$ cat config.mk
export PLATFORM = asap7
export DESIGN_NAME = ifu_fetch_flat
export DESIGN_NICKNAME = d
export VERILOG_FILES = /design/src/rtl/ifu_fetch_if.sv /design/src/rtl/ifu_fetch.sv /design/src/flat_wrapper.sv
export SDC_FILE = /design/constraint.sdc
export NUM_CORES = 1
export LEC_CHECK = 0
export BUFFER_PORTS_ARGS = -buffer_cell BUFx2_ASAP7_75t_R
export CORE_MARGIN = 1.2
export CORE_UTILIZATION = 56
export CORNER = BC
export CTS_CLUSTER_DIAMETER = 50
export DETAILED_ROUTE_END_ITERATION = 10
export GPL_TIMING_DRIVEN = 1
export PLACE_DENSITY = 0.84
export SYNTH_ARGS = -nofsm -noshare
export SYNTH_HDL_FRONTEND = slang
export SYNTH_SLANG_ARGS = --single-unit
$ cat constraint.sdc
# times in ps, capacitances in fF
create_clock -name clk -period 430 [get_ports clk]
set_input_delay 43 -clock clk [delete_from_list [all_inputs] [get_ports clk]]
set_output_delay 43 -clock clk [all_outputs]
set_load 0.5 [all_outputs]
$ cat src/rtl/ifu_fetch_if.sv
// ifu_fetch_if: fetch-stage bus between D stage/hazard unit, instruction memory and ifu_fetch.
// Optional IFU_PERF_COUNT_EN adds the perf_fetch/perf_stall counter outputs.
interface ifu_fetch_if;
    logic        stall;
    logic [1:0]  npc_sel;
    logic        br_taken;
    logic [15:0] br_imm;
    logic [25:0] j_index;
    logic [31:0] jr_target;
    logic [31:0] im_addr;
    logic [31:0] im_instr;
    logic [31:0] pc_f;
    logic [31:0] instr_d;
    logic [31:0] pc_d;
    logic [31:0] pc8_d;
    logic        fetch_fault;
    logic        fault_d;
`ifdef IFU_PERF_COUNT_EN
    logic [31:0] perf_fetch;
    logic [31:0] perf_stall;
    modport master(
        output stall, npc_sel, br_taken, br_imm, j_index, jr_target, im_instr,
        input  im_addr, pc_f, instr_d, pc_d, pc8_d, fetch_fault, fault_d, perf_fetch, perf_stall
    );
    modport slave(
        input  stall, npc_sel, br_taken, br_imm, j_index, jr_target, im_instr,
        output im_addr, pc_f, instr_d, pc_d, pc8_d, fetch_fault, fault_d, perf_fetch, perf_stall
    );
`else
    modport master(
        output stall, npc_sel, br_taken, br_imm, j_index, jr_target, im_instr,
        input  im_addr, pc_f, instr_d, pc_d, pc8_d, fetch_fault, fault_d
    );
    modport slave(
        input  stall, npc_sel, br_taken, br_imm, j_index, jr_target, im_instr,
        output im_addr, pc_f, instr_d, pc_d, pc8_d, fetch_fault, fault_d
    );
`endif
endinterface

$ cat src/rtl/ifu_fetch.sv
// ifu_fetch: F-stage PC, next-PC selection and IF/ID register with architectural delay slot.
// Optional IFU_PERF_COUNT_EN adds saturating fetch/stall counters.
module ifu_fetch #(
    parameter logic [31:0] RESET_PC = 32'h0000_3000,
    parameter logic [31:0] IM_BASE  = 32'h0000_3000,
    parameter int          IM_WORDS = 4096
) (
    input logic        clk,
    input logic        reset,
    ifu_fetch_if.slave bus
);
    logic [31:0] r_pc_f;
    logic [31:0] r_instr_d;
    logic [31:0] r_pc_d;
    logic        r_fault_d;
    logic [32:0] w_lim;
    logic        w_fault;
    logic [31:0] w_seq;
    logic [31:0] w_br;
    logic [31:0] w_npc;

    // 33-bit upper bound so IM_BASE+4*IM_WORDS cannot wrap to a small value
    assign w_lim   = {1'b0, IM_BASE} + (33'(IM_WORDS) << 2);
    assign w_fault = (|r_pc_f[1:0]) || (r_pc_f < IM_BASE) || ({1'b0, r_pc_f} >= w_lim);
    assign w_seq   = r_pc_f + 32'd4;
    assign w_br    = r_pc_d + 32'd4 + {{14{bus.br_imm[15]}}, bus.br_imm, 2'b00};

    always_comb begin
        w_npc = w_seq;
        case (bus.npc_sel)
            2'd1:    w_npc = bus.br_taken ? w_br : w_seq;
            2'd2:    w_npc = {r_pc_d[31:28], bus.j_index, 2'b00};
            2'd3:    w_npc = bus.jr_target;
            default: w_npc = w_seq;
        endcase
    end

    always_ff @(posedge clk) begin
        if (reset) begin
            r_pc_f    <= RESET_PC;
            r_instr_d <= '0;
            r_pc_d    <= RESET_PC;
            r_fault_d <= 1'b0;
        end else if (!bus.stall) begin
            r_pc_f    <= w_npc;
            r_instr_d <= w_fault ? 32'd0 : bus.im_instr;
            r_pc_d    <= r_pc_f;
            r_fault_d <= w_fault;
        end
    end

    assign bus.im_addr     = r_pc_f;
    assign bus.pc_f        = r_pc_f;
    assign bus.instr_d     = r_instr_d;
    assign bus.pc_d        = r_pc_d;
    assign bus.pc8_d       = r_pc_d + 32'd8;
    assign bus.fetch_fault = w_fault;
    assign bus.fault_d     = r_fault_d;

`ifdef IFU_PERF_COUNT_EN
    logic [31:0] r_perf_fetch;
    logic [31:0] r_perf_stall;

    always_ff @(posedge clk) begin
        if (reset) begin
            r_perf_fetch <= '0;
            r_perf_stall <= '0;
        end else begin
            if (!bus.stall && !w_fault && r_perf_fetch != '1)
                r_perf_fetch <= r_perf_fetch + 32'd1;
            if (bus.stall && r_perf_stall != '1)
                r_perf_stall <= r_perf_stall + 32'd1;
        end
    end

    assign bus.perf_fetch = r_perf_fetch;
    assign bus.perf_stall = r_perf_stall;
`endif
endmodule

$ cat src/flat_wrapper.sv
// flat-port wrapper written by rule: the top's interface ports become plain ports
module ifu_fetch_flat 
#(
    parameter logic [31:0] RESET_PC = 32'h0000_3000,
    parameter logic [31:0] IM_BASE  = 32'h0000_3000,
    parameter int          IM_WORDS = 4096
)
  (clk, reset, bus_stall, bus_npc_sel, bus_br_taken, bus_br_imm, bus_j_index, bus_jr_target, bus_im_instr, bus_im_addr, bus_pc_f, bus_instr_d, bus_pc_d, bus_pc8_d, bus_fetch_fault, bus_fault_d);
  ifu_fetch_if bus_i ();
  input logic clk;
  input logic reset;
  input wire logic [$bits(bus_i.stall)-1:0] bus_stall;
  input wire logic [$bits(bus_i.npc_sel)-1:0] bus_npc_sel;
  input wire logic [$bits(bus_i.br_taken)-1:0] bus_br_taken;
  input wire logic [$bits(bus_i.br_imm)-1:0] bus_br_imm;
  input wire logic [$bits(bus_i.j_index)-1:0] bus_j_index;
  input wire logic [$bits(bus_i.jr_target)-1:0] bus_jr_target;
  input wire logic [$bits(bus_i.im_instr)-1:0] bus_im_instr;
  output wire logic [$bits(bus_i.im_addr)-1:0] bus_im_addr;
  output wire logic [$bits(bus_i.pc_f)-1:0] bus_pc_f;
  output wire logic [$bits(bus_i.instr_d)-1:0] bus_instr_d;
  output wire logic [$bits(bus_i.pc_d)-1:0] bus_pc_d;
  output wire logic [$bits(bus_i.pc8_d)-1:0] bus_pc8_d;
  output wire logic [$bits(bus_i.fetch_fault)-1:0] bus_fetch_fault;
  output wire logic [$bits(bus_i.fault_d)-1:0] bus_fault_d;
  assign bus_i.stall = bus_stall;
  assign bus_i.npc_sel = bus_npc_sel;
  assign bus_i.br_taken = bus_br_taken;
  assign bus_i.br_imm = bus_br_imm;
  assign bus_i.j_index = bus_j_index;
  assign bus_i.jr_target = bus_jr_target;
  assign bus_i.im_instr = bus_im_instr;
  assign bus_im_addr = bus_i.im_addr;
  assign bus_pc_f = bus_i.pc_f;
  assign bus_instr_d = bus_i.instr_d;
  assign bus_pc_d = bus_i.pc_d;
  assign bus_pc8_d = bus_i.pc8_d;
  assign bus_fetch_fault = bus_i.fetch_fault;
  assign bus_fault_d = bus_i.fault_d;
  ifu_fetch #(.RESET_PC(RESET_PC), .IM_BASE(IM_BASE), .IM_WORDS(IM_WORDS)) u_core (.clk(clk), .reset(reset), .bus(bus_i));
endmodule
# Word-level counts from Yosys, hierarchy flattened
# Index checks and enable logic that the tools add are counted.
# op_classes
addsub	4
n_lt_le_gt_ge	2
n_eq_ne	3
n_mux	3
n_reduce_logical	3
# op_table
operator	n
$pmux W32 S3	1
$add A32 B3 Y32 const B	2
$mux W32	2
$add A32 B32 Y32	1
$add A32 B4 Y32 const B	1
$ge A32 B15 Y1 const B	1
$lt A32 B14 Y1 const B	1
$eq A2 B2 Y1 const B	2
$eq A2 B1 Y1 const B	1
$logic_or A1 B1 Y1	2
$reduce_or A2 Y1	1
# word_totals
ff_bits	97
input_bits	112
out_inout_bits	162

# Logic depth before layout (Yosys ltp)
# Gate-level depths: netlist of run 1.
# depth
word_depth	4
ltp_mapped	11

# Worst setup path before layout of run 1
# OpenSTA, ideal clock, no wires.
# synth_path
path_kind	register -> output
start	register u_core.r_pc_d[3], in the netlist u_core.bus.pc_d[3]
end	output bus_pc8_d[31]
arrival_ps	330.0
required_ps	387.0
setup_slack_ps	57.0
stages_incl_launch_ff	11
n_path_buf	1
path_cell_list	DFFHQNx1 -> BUFx2 -> OR5x1 -> OR4x1 -> OR4x1 -> OR4x1 -> OR3x1 -> OR3x1 -> OR3x1 -> OR3x1 -> XNOR2x1
# synth_via
elab_chain_cells	1
# synth_rtl
element	line	source
start, declared	ifu_fetch.sv:14	logic [31:0] r_pc_d;
start signal, assigned	ifu_fetch.sv:47	r_pc_d <= r_pc_f;
$add A32 B4 Y32	ifu_fetch.sv:56	assign bus.pc8_d = r_pc_d + 32'd8;
end, declared	flat_wrapper.sv:23	output wire logic [$bits(bus_i.pc8_d)-1:0] bus_pc8_d;
# Every way passes these cells.

# Worst setup path in the final report of run 1
# layout_path
start	register u_core.r_pc_d[6], in the netlist u_core.bus.pc_d[6]
end	output bus_pc8_d[31]
# The elaborated chain is that of the path after synthesis.

==> key figures, run 1 <==
Outcome
  • Status: finished, final reports clean

STA
  • Fmax: 2.364 GHz
  • Period utilization: between 90 and 100%
  • Setup_tns: 0 ps
  • Setup ws final: 6.985 ps
  • Layout Skew: 4.870 ps
  • Worst slew pin tran: approximately 220 ps
  • # setup viols final: 0
  • RSZ-0062 raised after global routing: true
  • Rel. slew slack: 32.13%
  • Max Transition Viols Final: 0
  • Crit path time final: 423.0 ps
  • Fin. Hold Viols: 0

CTS
  • CTS Buffer Depth: 2
  • Clock Latency Late Sink: 54 ps
  • CTS tree: done
  • Post-CTS Hold Fix Bufs: 0
  • Htree depth: 3
  • CTS root buffer: BUFx4
  • Clk sinks: 97
  • Clock-pin slew on the worst setup and hold paths: 30 ps
  • Total clock buffers created by CTS: 9

Setup path
  • Worst R2R End: u_core.bus.im_addr[31]
  • Required time worst endpoint: 387 ps
  • WP data arrival: between 300 and 400 ps
  • Critical path capture point type: output pin
  • Critical Path Fanout Max: 4
  • Setup CP Type: flip-flop to output pin
  • Critical path launch point type: flip-flop
  • R2R cell count: 9
  • R2R Setup Slk: 72 ps
  • Reg-to-Reg Start: u_core.bus.im_addr[3]

Place
  • DP Area: 151.7 um2
  • Detailed placer's ending HPWL: between 2000 and 3000 um
  • Placer congestion estimate: 0.5842
  • Port Buf Inserts: 273
  • Setup WS pre-CTS: 42.02 ps

Floorplan
  • Die H: 17.99 um
  • Chip width: 17.99 um
  • Num rows: 57
  • I/O pins: 274
  • Core ar.: 238.5 um2
  • Initial Utilization: 57.08%
  • Die area: 323.7 um2

Final layout
  • Area Overhead vs Synth: 14.12%
  • Final instance area: 155.4 um2
  • Filler Cell Count: roughly 1300
  • Layout Nets: 1525
  • Share of layout cells above drive strength 1: 47.64%
  • N_diodes: 0

Global routing
  • Largest net degree at the start of global routing: 75
  • Tot GR Track Use: 12.69%
  • M3 Track Usage GR: 26.07%
  • First-pass GRT wire length: 5368 um
  • GR Util M4: ~3.3%
  • Vias in the first global route: 10680
  • Grt peak-use layer: M2
  • GR Util M2: about 29%
  • Overflow after GRT: 0

Route
  • Vias per inst: 7.792
  • DRT Pass-1 Iters: 5
  • Total wire length: between 3000 and 4000 um
  • Antenna viol nets, final: 0
  • DR WL/cell: around 2.3 um
  • Number of remaining DRC errors: 0
  • Iter 0 DRT Violations: between 300 and 400
  • DR vias: approximately 12000

Synthesis
  • Synth Warn #: 1
  • Mean post-synth cell area: 0.1108 um2
  • Async S/R FF share, synth: 0%
  • Share of Yosys cell area claimed by the top area cell type: about a fifth
  • Post-Syn Area: 136.1 um2
  • Netlist cell types: 38
  • Dominant cells by area after synthesis: DFFHQNx1 21%, XNOR2x2 10%, OA211x2 7.6%
  • FF+latch count, synth: 97
  • Ys flop type: DFFHQNx1
  • Yosys top cell by area: DFFHQNx1
  • Register area share after synthesis: 20.78%
  • Synth Net Count: 1342
  • Cells after Synth: 1229

Power
  • Leak: between 100 and 150 nW
  • Tot Pwr: 0.001047 W
  • Pwr per Cell Area: 6742 nW/um2
  • Worst ir drop on vdd: between 2 and 3 mV

Worst hold path
  • Worst Hold Depth: 5
  • Hold endpoint: u_core.bus.instr_d[14]
  • Hold Path Class: input pin to flip-flop
  • Hold Crit Start: bus_im_instr[14]

Run
  • Max-cap violations: 0
[cell type report]
type,instances,area (um2),area share [%]
inverters,165,7.217,4.646
clock buffers,9,0.9185,0.5913
well taps,114,3.324,2.140
repair buffers,295,21.86,14.07
flip-flops and latches,97,28.29,18.21
multi-input cells,844,91.64,58.99
clock inverters,7,2.114,1.361
[metal layers]
layer | routed length [um] | part of all wire, % | vias up
M4 | 442 | 12 | 178
M6 | 0 | 0 | 0
M2 | 1259 | 35 | 6254
M3 | 1711 | 48 | 955
M1 | - | - | 4542
M5 | 149 | 4.2 | 0
M7 | 0 | 0 | -
[worst max-delay path, cell delays in order, from the launching register on]
cell and delay [ps]:
DFFHQNx1 42, OR5x1 37, OR4x1 31, OR4x1 34
OR4x1 34, OR3x1 29, OR3x1 29, OR3x2 31
OR3x1 26, XNOR2x1 17, BUFx3 13
[how the worst max path moves through the flow]
stage / startpoint / to / slack [ps] / depth (start not counted)
3_3_place_gp: u_core.bus.pc_d[7] / bus_pc8_d[31] / 44 / 10
6_report: u_core.bus.pc_d[6] / bus_pc8_d[31] / 7 / 10
2_1_floorplan: u_core.bus.pc_d[3] / bus_pc8_d[31] / 57 / 10
4_1_cts: u_core.bus.pc_d[3] / bus_pc8_d[31] / 4 / 10
5_1_grt: u_core.bus.pc_d[6] / bus_pc8_d[31] / -3 / 10
3_5_place_dp: u_core.bus.pc_d[7] / bus_pc8_d[31] / 42 / 10
[power by group]
| group | internal (W) | leakage [nW] | switching, W | total (W) |
|---|---|---|---|---|
| Clock | 0.0000763 | 1.70 | 0.000166 | 0.000242 |
| Sequential | 0.000358 | 15.6 | 0.0000301 | 0.000388 |
| Combinational | 0.000225 | 87.4 | 0.000192 | 0.000417 |
| Total | 0.000659 | 105 | 0.000388 | 0.00105 |
[synth_stat cells (all sizes together) (22+ instances only)]
cell type	count
DFFHQN	97
BUF	123
AND2	80
AND4	22
OA211	89
OA21	65
OAI21	32
NAND2	80
NOR2	50
OR3	82
INV	165
XNOR2	86
AO21	92
[cells by family after synthesis]
| kind of cell | count (synthesis) | synth area share, % |
|---|---|---|
| AND/OR/NAND/NOR | 398 | 26.97 |
| AO/OA/AOI/OAI | 342 | 28.08 |
| XOR/XNOR | 101 | 11.91 |
| adder cells (fa/ha/maj) | 3 | 0.3427 |
| buffers and inverters | 288 | 11.92 |
| flip-flops | 97 | 20.78 |
[what timing repair did]
action / CTS / global route
pin swaps: 3 / 8
resized for setup: 0 / 2
gates cloned: 0 / 0
setup buffers: 3 / 4
endpoints found under the setup margin: 2 / 1
[metrics by stage]
stage          util (%)  instances  hold WS (ps)
3_3_place_gp      63.59       1508         46.60
5_1_grt           65.13       1531         16.20
6_report          65.13       1531         17.13
3_5_place_dp      63.59       1508         46.69
4_1_cts           64.97       1527         15.84
2_1_floorplan         -       1229         43.97
[sequential cells by signal (all words and copies together) (netlist names)]
name and flops:
u_core.bus.pc_d 32, u_core.bus.instr_d 32, u_core.bus.im_addr 32, u_core.bus.fault_d 1
[layout by cell type (no fill, tap or decap), types with 13 or more instances in the layout]
cell / instances
AO221x1: 19
XOR2x2: 15
OA211x2: 89
AND4x1: 22
AO21x1: 92
AND2x2: 80
NOR2x1: 50
OAI21x1: 32
OA21x2: 65
AND3x1: 18
OR2x2: 19
OR4x1: 13
AND5x1: 17
DFFHQNx1: 97
NAND2x1: 80
XNOR2x2: 85
BUFx2: 271
BUFx3: 24
OR3x1: 81
INVx1: 165
No activity file was read; power rests on OpenSTA's default activity.
==> run 2, diff against run 1 <==
==> constraint.sdc (replaced) <==
# times in ps, capacitances in fF
create_clock -name clk -period 430 [get_ports clk]
set_input_delay 86 -clock clk [delete_from_list [all_inputs] [get_ports clk]]
set_output_delay 86 -clock clk [all_outputs]
set_load 0.5 [all_outputs]
==> run 2 against run 1 <==
Against the previous run:
- the run now ends with setup timing unresolved
- setup slack lost 28 ps
- first-iteration DRC count down 11%
- clock power about the same
- register-to-register slack worse by 3 ps
- clock skew is 0.37 ps higher
- highest routed layer is now M6
- final cell count increased by 1.1%
- sequential power shrank 2%
- fmax is 6.3% lower
- via count about the same
==> key figures, run 2 (same netlist as run 1, synthesis figures left out) <==
Floorplan
  • Core ar.: 238.5 um2 (unchanged)
  • Initial Utilization: 57.08% (unchanged)
  • Die area: 323.7 um2 (unchanged)
  • Num rows: 57 (unchanged)
  • I/O pins: 274 (unchanged)
  • Die H: 17.99 um (unchanged)
  • Chip width: 17.99 um (unchanged)

CTS
  • CTS Buffer Depth: 2 (unchanged)
  • Clock-pin slew on the worst setup and hold paths: 29 ps (-2 ps)
  • Total clock buffers created by CTS: 9 (unchanged)
  • CTS root buffer: BUFx4
  • Clk sinks: 97 (unchanged)
  • Clock Latency Late Sink: 55 ps (about the same)
  • Htree depth: 3 (unchanged)
  • CTS tree: done

Final layout
  • Filler Cell Count: 1306 (-2.5%)
  • N_diodes: 0 (unchanged)
  • Share of layout cells above drive strength 1: 48.19% (+0.55 points)
  • Area Overhead vs Synth: 15.39%
  • Most frequent cells in the layout: 268 x BUFx2, 165 x INVx1, 97 x DFFHQNx1, 92 x AO21x1, 89 x OA211x2
  • Utilization after layout: 65.86% (+0.73 points)
  • Layout Nets: 1542 (+1.1%)
  • Fin cells: 1548 (+1.1%)
  • Final instance area: 157.1 um2 (+1.1%)
  • Most common cell after layout, fill and taps aside: BUFx2

Place
  • Detailed placer's ending HPWL: 2757 um (+1.7%)
  • Port Buf Inserts: 273 (unchanged)
  • Setup WS pre-CTS: 17.85 ps (-24.17 ps)
  • Placed cells: 1522 (+0.93%)
  • DP Area: 153.0 um2 (+0.85%)
  • Placer congestion estimate: 0.5914 (+1.2%)

STA
  • Fmax: 2.216 GHz (-6.3%)
  • Rel. slew slack: 42.42% (+10 points)
  • # setup viols final: 4 (+4)
  • Fin. Hold Viols: 0 (unchanged)
  • Worst slew pin tran: 184.2 ps (-32.94 ps)
  • Crit path time final: 451.3 ps (+28.31 ps)
  • Setup ws final: -21.33 ps (-28.31 ps)
  • RSZ-0062 raised after global routing: true
  • Layout Skew: 5.239 ps (+0.3691 ps)
  • Period utilization: 105.0% (+6.6 points)
  • Max Transition Viols Final: 0 (unchanged)

Worst hold path
  • Hold Crit Start: u_core.bus.instr_d[27]
  • Hold Path Class: flip-flop to flip-flop

Setup path
  • Crit. Startpoint: u_core.bus.pc_d[6]
  • WP data arrival: 365 ps (-15 ps)
  • Critical path launch point type: flip-flop
  • Slowest CP cell: DFFHQNx1
  • CP Buf/Inv Count: 1 (unchanged)
  • Setup CP Type: flip-flop to output pin
  • Cell mode on critical path: OR3x1
  • Critical path capture point type: output pin
  • Reg-to-Reg Start: u_core.bus.im_addr[3]
  • Critical Path Max Stage Delay: 42 ps (about the same)
  • Critical Path Fanout Max: 3 (-1)
  • CP delay by family, top: simple AND/OR/NAND/NOR gates
  • Worst path cell trace: OR5x1, OR4x1, OR4x1, OR4x1, OR3x1, OR3x1, OR3x1, OR3x1, XNOR2x1, BUFx3
  • Required time worst endpoint: 344 ps (-43 ps)

Power
  • Leak: 106.9 nW (+2.0%)
  • Pwr per Cell Area: 6708 nW/um2 (-0.49%)
  • Worst ir drop on vdd: 2.396 mV (-9.6%)

Global routing
  • GR Util M2: 29.42% (+0.49 points)
  • M3 Track Usage GR: 26.10% (+0.028 points)
  • Vias in the first global route: 10710 (+0.27%)
  • Tot GR Track Use: 12.88% (+0.19 points)
  • Largest net degree at the start of global routing: 50 (-33%)
  • First-pass GRT wire length: 5448 um (+1.5%)
  • Grt peak-use layer: M2
  • Overflow after GRT: 0 (unchanged)
  • GR Util M4: 3.567% (+0.31 points)

Route
  • Antenna viol nets, final: 0 (unchanged)
  • Number of remaining DRC errors: 0 (unchanged)
  • Iter 0 DRT Violations: 353 (-11%)
  • Vias per inst: 7.704 (-1.1%)
  • Total wire length: 3576 um (+0.39%)
  • DR WL/cell: 2.310 um (-0.71%)
  • DRT Pass-1 Iters: 6 (+1)
  • DR vias: 11930 (-0.025%)

Run
  • Max-cap violations: 0 (unchanged)

Outcome
  • Failing checks: setup timing
  • Status: complete, but fails checks
-- run 2: cell types whose count changed in the layout (fill, tap and decap cells not counted), sizes merged --
| cell | before | now |
|---|---|---|
| INV | 167 | 166 |
| CKINVDC | 5 | 6 |
| BUF | 304 | 321 |
-- run 2: power by group --
part | total (W) | internal (W) | switching [W]
Combinational | 0.000427 | 0.000228 | 0.000198
Clock | 0.000245 | 0.0000770 | 0.000168
Sequential | 0.000382 | 0.000358 | 0.0000235
-- run 2: worst reg2reg max path, stage by stage (launching register included) --
cell and delay (ps):
DFFHQNx1 51, OR5x1 45, OR5x1 55, OR4x1 58, OR4x1 41, XNOR2x2 21
AO221x1 24, OR3x1 22, OA21x2 17, OA211x2 26
-- run 2: cell type report --
class | instances | area [um2] | share of cell area, %
clock buffer | 9 | 0.9185 | 0.5847
clock inverter | 7 | 2.274 | 1.448
inverter | 165 | 7.217 | 4.594
multi-input combinational | 844 | 91.62 | 58.33
sequential | 97 | 28.29 | 18.01
tap | 114 | 3.324 | 2.116
timing repair buffer | 312 | 23.44 | 14.92
-- run 2: final timing paths --
path | depth (start not counted) | to | slack [ps]
setup / recovery | 10 | bus_pc8_d[31] | -21
hold / removal | 2 | u_core.bus.instr_d[27] | 48
setup reg to reg | 9 | u_core.bus.im_addr[31] | 69
hold reg to reg | 2 | u_core.bus.instr_d[27] | 48
-- run 2: metal layers --
layer	part of all wire, %	routed length (um)
M7	0	0
M6	0.28	10
M5	4.3	155
M4	13	459
M3	48	1720
M2	34	1229
-- run 2: timing repair --
| action | 4_1_cts | 5_1_grt |
|---|---|---|
| pin swaps | 9 | 0 |
| endpoints found under the setup margin | 4 | 4 |
| hold endpoints to repair | 0 | 0 |
| resized for setup | 4 | 0 |
| hold buffers | 0 | 0 |
| setup buffers | 7 | 3 |
-- run 2: metrics by stage --
step	setup TNS, ps	total power [W]	hold WS (ps)
floorplan	0	0.0007329	43.97
global placement	0	0.0008129	46.23
global route	-88.06	0.001081	48.84
CTS	-48.37	0.001050	48.03
detailed placement	0	0.0008169	46.75
finish	-52.68	0.001054	48.41
==> run 3, diff against run 2 <==
CTS_CLUSTER_DIAMETER = default   (was 50)
PLACE_DENSITY = default   (was 0.84)
PLACE_DENSITY_LB_ADDON = 0.25   (was default)
==> run 3 against run 2 <==
Against the previous run:
- routed wire length decreased by 1.9%
- power shrank 0.74%
- non-clock buffer count down 1
- critical path depth unchanged
- critical path type unchanged
- the flow still finishes with violations (setup timing)
- clock skew up 0.73 ps
- critical endpoint unchanged
- final cell count barely moved
==> key figures, run 3 (same netlist as run 1, synthesis figures left out) <==
Setup path
  • WP data arrival: 367 ps (+2 ps)
  • Critical Path Max Stage Delay: 42 ps (about the same)
  • Setup CP Type: flip-flop to output pin
  • Slowest CP cell: DFFHQNx1
  • Critical path capture point type: output pin
  • Required time worst endpoint: 344 ps (about the same)
  • Cell mode on critical path: OR3x1
  • Reg-to-Reg Start: u_core.bus.im_addr[3]
  • Critical Path Fanout Max: 4 (+1)
  • R2R cell count: 9 (unchanged)
  • CP delay by family, top: simple AND/OR/NAND/NOR gates
  • CP Buf/Inv Count: 1 (unchanged)
  • R2R Setup Slk: 72 ps (+3 ps)
  • Critical path launch point type: flip-flop
  • Worst R2R End: u_core.bus.im_addr[31]
  • Worst path cell trace: OR5x1, OR4x1, OR4x1, OR4x1, OR3x1, OR3x1, OR3x1, OR3x1, XNOR2x1, BUFx3

STA
  • Rel. slew slack: 52.64% (+10 points)
  • Setup ws final: -23.26 ps (-1.934 ps)
  • RSZ-0062 raised after global routing: true
  • Layout Skew: 5.971 ps (+0.7318 ps)
  • Period utilization: 105.4% (+0.45 points)
  • Crit path time final: 453.3 ps (+1.934 ps)
  • # setup viols final: 3 (-1)
  • Worst slew pin tran: 151.5 ps (-32.70 ps)
  • Max Transition Viols Final: 0 (unchanged)
  • Setup_tns: -51.92 ps (+0.7606 ps)
  • Fin. Hold Viols: 0 (unchanged)
  • Fmax: 2.206 GHz (-0.43%)

Outcome
  • Status: complete, but fails checks
  • Failing checks: setup timing

Final layout
  • Final instance area: 156.9 um2 (-0.12%)
  • Multi-input logic area: 91.62 um2 (unchanged)
  • Filler Cell Count: 1404 (+7.5%)
  • Area Overhead vs Synth: 15.25%
  • Layout Nets: 1541 (-0.065%)
  • Share of layout cells above drive strength 1: 48.15% (about the same)
  • Most frequent cells in the layout: 268 x BUFx2, 165 x INVx1, 97 x DFFHQNx1, 92 x AO21x1, 89 x OA211x2
  • Fin cells: 1547 (-0.065%)
  • Most common cell after layout, fill and taps aside: BUFx2
  • N_diodes: 0 (unchanged)
  • Storage cell area: 28.29 um2 (unchanged)

Global routing
  • Grt peak-use layer: M2
  • GR Util M4: 3.085% (-0.48 points)
  • Tot GR Track Use: 12.67% (-0.22 points)
  • GR Util M2: 29.60% (+0.19 points)
  • M3 Track Usage GR: 25.30% (-0.80 points)
  • Vias in the first global route: 10670 (-0.40%)
  • Overflow after GRT: 0 (unchanged)
  • Largest net degree at the start of global routing: 53 (+6.0%)
  • First-pass GRT wire length: 5366 um (-1.5%)

CTS
  • Clock-pin slew on the worst setup and hold paths: 30 ps (+2 ps)
  • Clk sinks: 97 (unchanged)
  • CTS tree: done
  • Post-CTS Hold Fix Bufs: 0 (unchanged)
  • CTS Buffer Depth: 2 (unchanged)
  • Total clock buffers created by CTS: 9 (unchanged)
  • Clock Latency Late Sink: 55 ps (about the same)
  • Htree depth: 3 (unchanged)
  • CTS root buffer: BUFx4

Worst hold path
  • Hold Path Class: flip-flop to flip-flop
  • Worst Hold Depth: 2 (unchanged)
  • Hold Crit Start: u_core.bus.instr_d[23]
  • Hold endpoint: u_core.bus.instr_d[23]

Place
  • Detailed placer's ending HPWL: 2706 um (-1.8%)
  • Port Buf Inserts: 273 (unchanged)
  • DP Area: 153.1 um2 (about the same)
  • Placed cells: 1523 (+0.066%)
  • Placer congestion estimate: 0.5936 (+0.37%)

Floorplan
  • I/O pins: 274 (unchanged)
  • Die area: 323.7 um2 (unchanged)
  • Initial Utilization: 57.08% (unchanged)
  • Die H: 17.99 um (unchanged)
  • Core ar.: 238.5 um2 (unchanged)
  • Chip width: 17.99 um (unchanged)
  • Num rows: 57 (unchanged)

Route
  • Iter 0 DRT Violations: 338 (-4.2%)
  • Vias per inst: 7.682 (-0.29%)
  • Antenna viol nets, final: 0 (unchanged)
  • DR WL/cell: 2.268 um (-1.8%)
  • DRT Pass-1 Iters: 4 (-2)
  • Total wire length: 3509 um (-1.9%)
  • Number of remaining DRC errors: 0 (unchanged)
  • DR vias: 11880 (-0.35%)

Power
  • Tot Pwr: 0.001046 W (-0.74%)
  • Leak: 106.9 nW (about the same)
  • Pwr per Cell Area: 6667 nW/um2 (-0.62%)
  • Worst ir drop on vdd: 2.291 mV (-4.4%)

Run
  • Max-cap violations: 0 (unchanged)
## run 3: cell types whose count changed in the layout (fill, tap and decap cells not counted)
cell and delta:
BUFx3 -2, BUFx6f +1, CKINVDCx10 -1, CKINVDCx11 -2
CKINVDCx8 +1, CKINVDCx9p33 +1, INVx13 +1
## run 3: tightest hold or removal path, delay by kind of cell (launching register included)
family	cells	cell delay (ps)
AOI/OAI and AO/OA	1	17
and+or+nand+nor	1	6
DFF	1	40
## run 3: metrics by stage
stage | setup WS, ps | hold WS, ps | util, %
after detailed placement | 15.19 | 46.84 | 64.19
final | -23.26 | 48.16 | 65.78
after CTS | -21.72 | 47.94 | 65.70
after floorplan | 14.01 | 43.97 | -
after global placement | 17.54 | 46.60 | 64.19
after global routing | -32.67 | 49.05 | 65.78
## run 3: final cells by class
type	count	share of cell area, %
Clock buffer	9	0.5854
Clock inverter	7	1.347
Inverter	165	4.600
Multi-Input combinational cell	844	58.40
Sequential cell	97	18.03
Tap cell	114	2.119
Timing Repair Buffer	311	14.92
## run 3: worst max path at each step
| stage | slack (ps) | endpoint | start | cells past startpoint |
|---|---|---|---|---|
| 4_1_cts | -22 | bus_pc8_d[31] | u_core.bus.pc_d[7] | 10 |
| 3_5_place_dp | 15 | bus_pc8_d[31] | u_core.bus.pc_d[6] | 10 |
| 5_1_grt | -33 | bus_pc8_d[31] | u_core.bus.pc_d[3] | 10 |
| 2_1_floorplan | 14 | bus_pc8_d[31] | u_core.bus.pc_d[3] | 10 |
| 3_3_place_gp | 18 | bus_pc8_d[31] | u_core.bus.pc_d[7] | 10 |
| 6_report | -23 | bus_pc8_d[31] | u_core.bus.pc_d[3] | 10 |
## run 3: report_power, final
part	switching, W	internal, W	leakage (nW)
Combinational	0.000198	0.000227	89.5
Clock	0.000164	0.0000762	1.70
Sequential	0.0000231	0.000358	15.6
## run 3: layer usage
metal / vias up / wire length [um]
M1: 4573 / -
M2: 6235 / 1267
M3: 904 / 1654
M4: 172 / 435
M5: 0 / 151
M6: 0 / 0
M7: - / 0
## run 3: what timing repair did
| action | in CTS | in global routing |
|---|---|---|
| gates resized for setup | 3 | 1 |
| setup buffers | 6 | 2 |
| endpoints found under the hold margin | 0 | 0 |
| setup endpoints to repair | 4 | 4 |
| pin swaps | 9 | 1 |
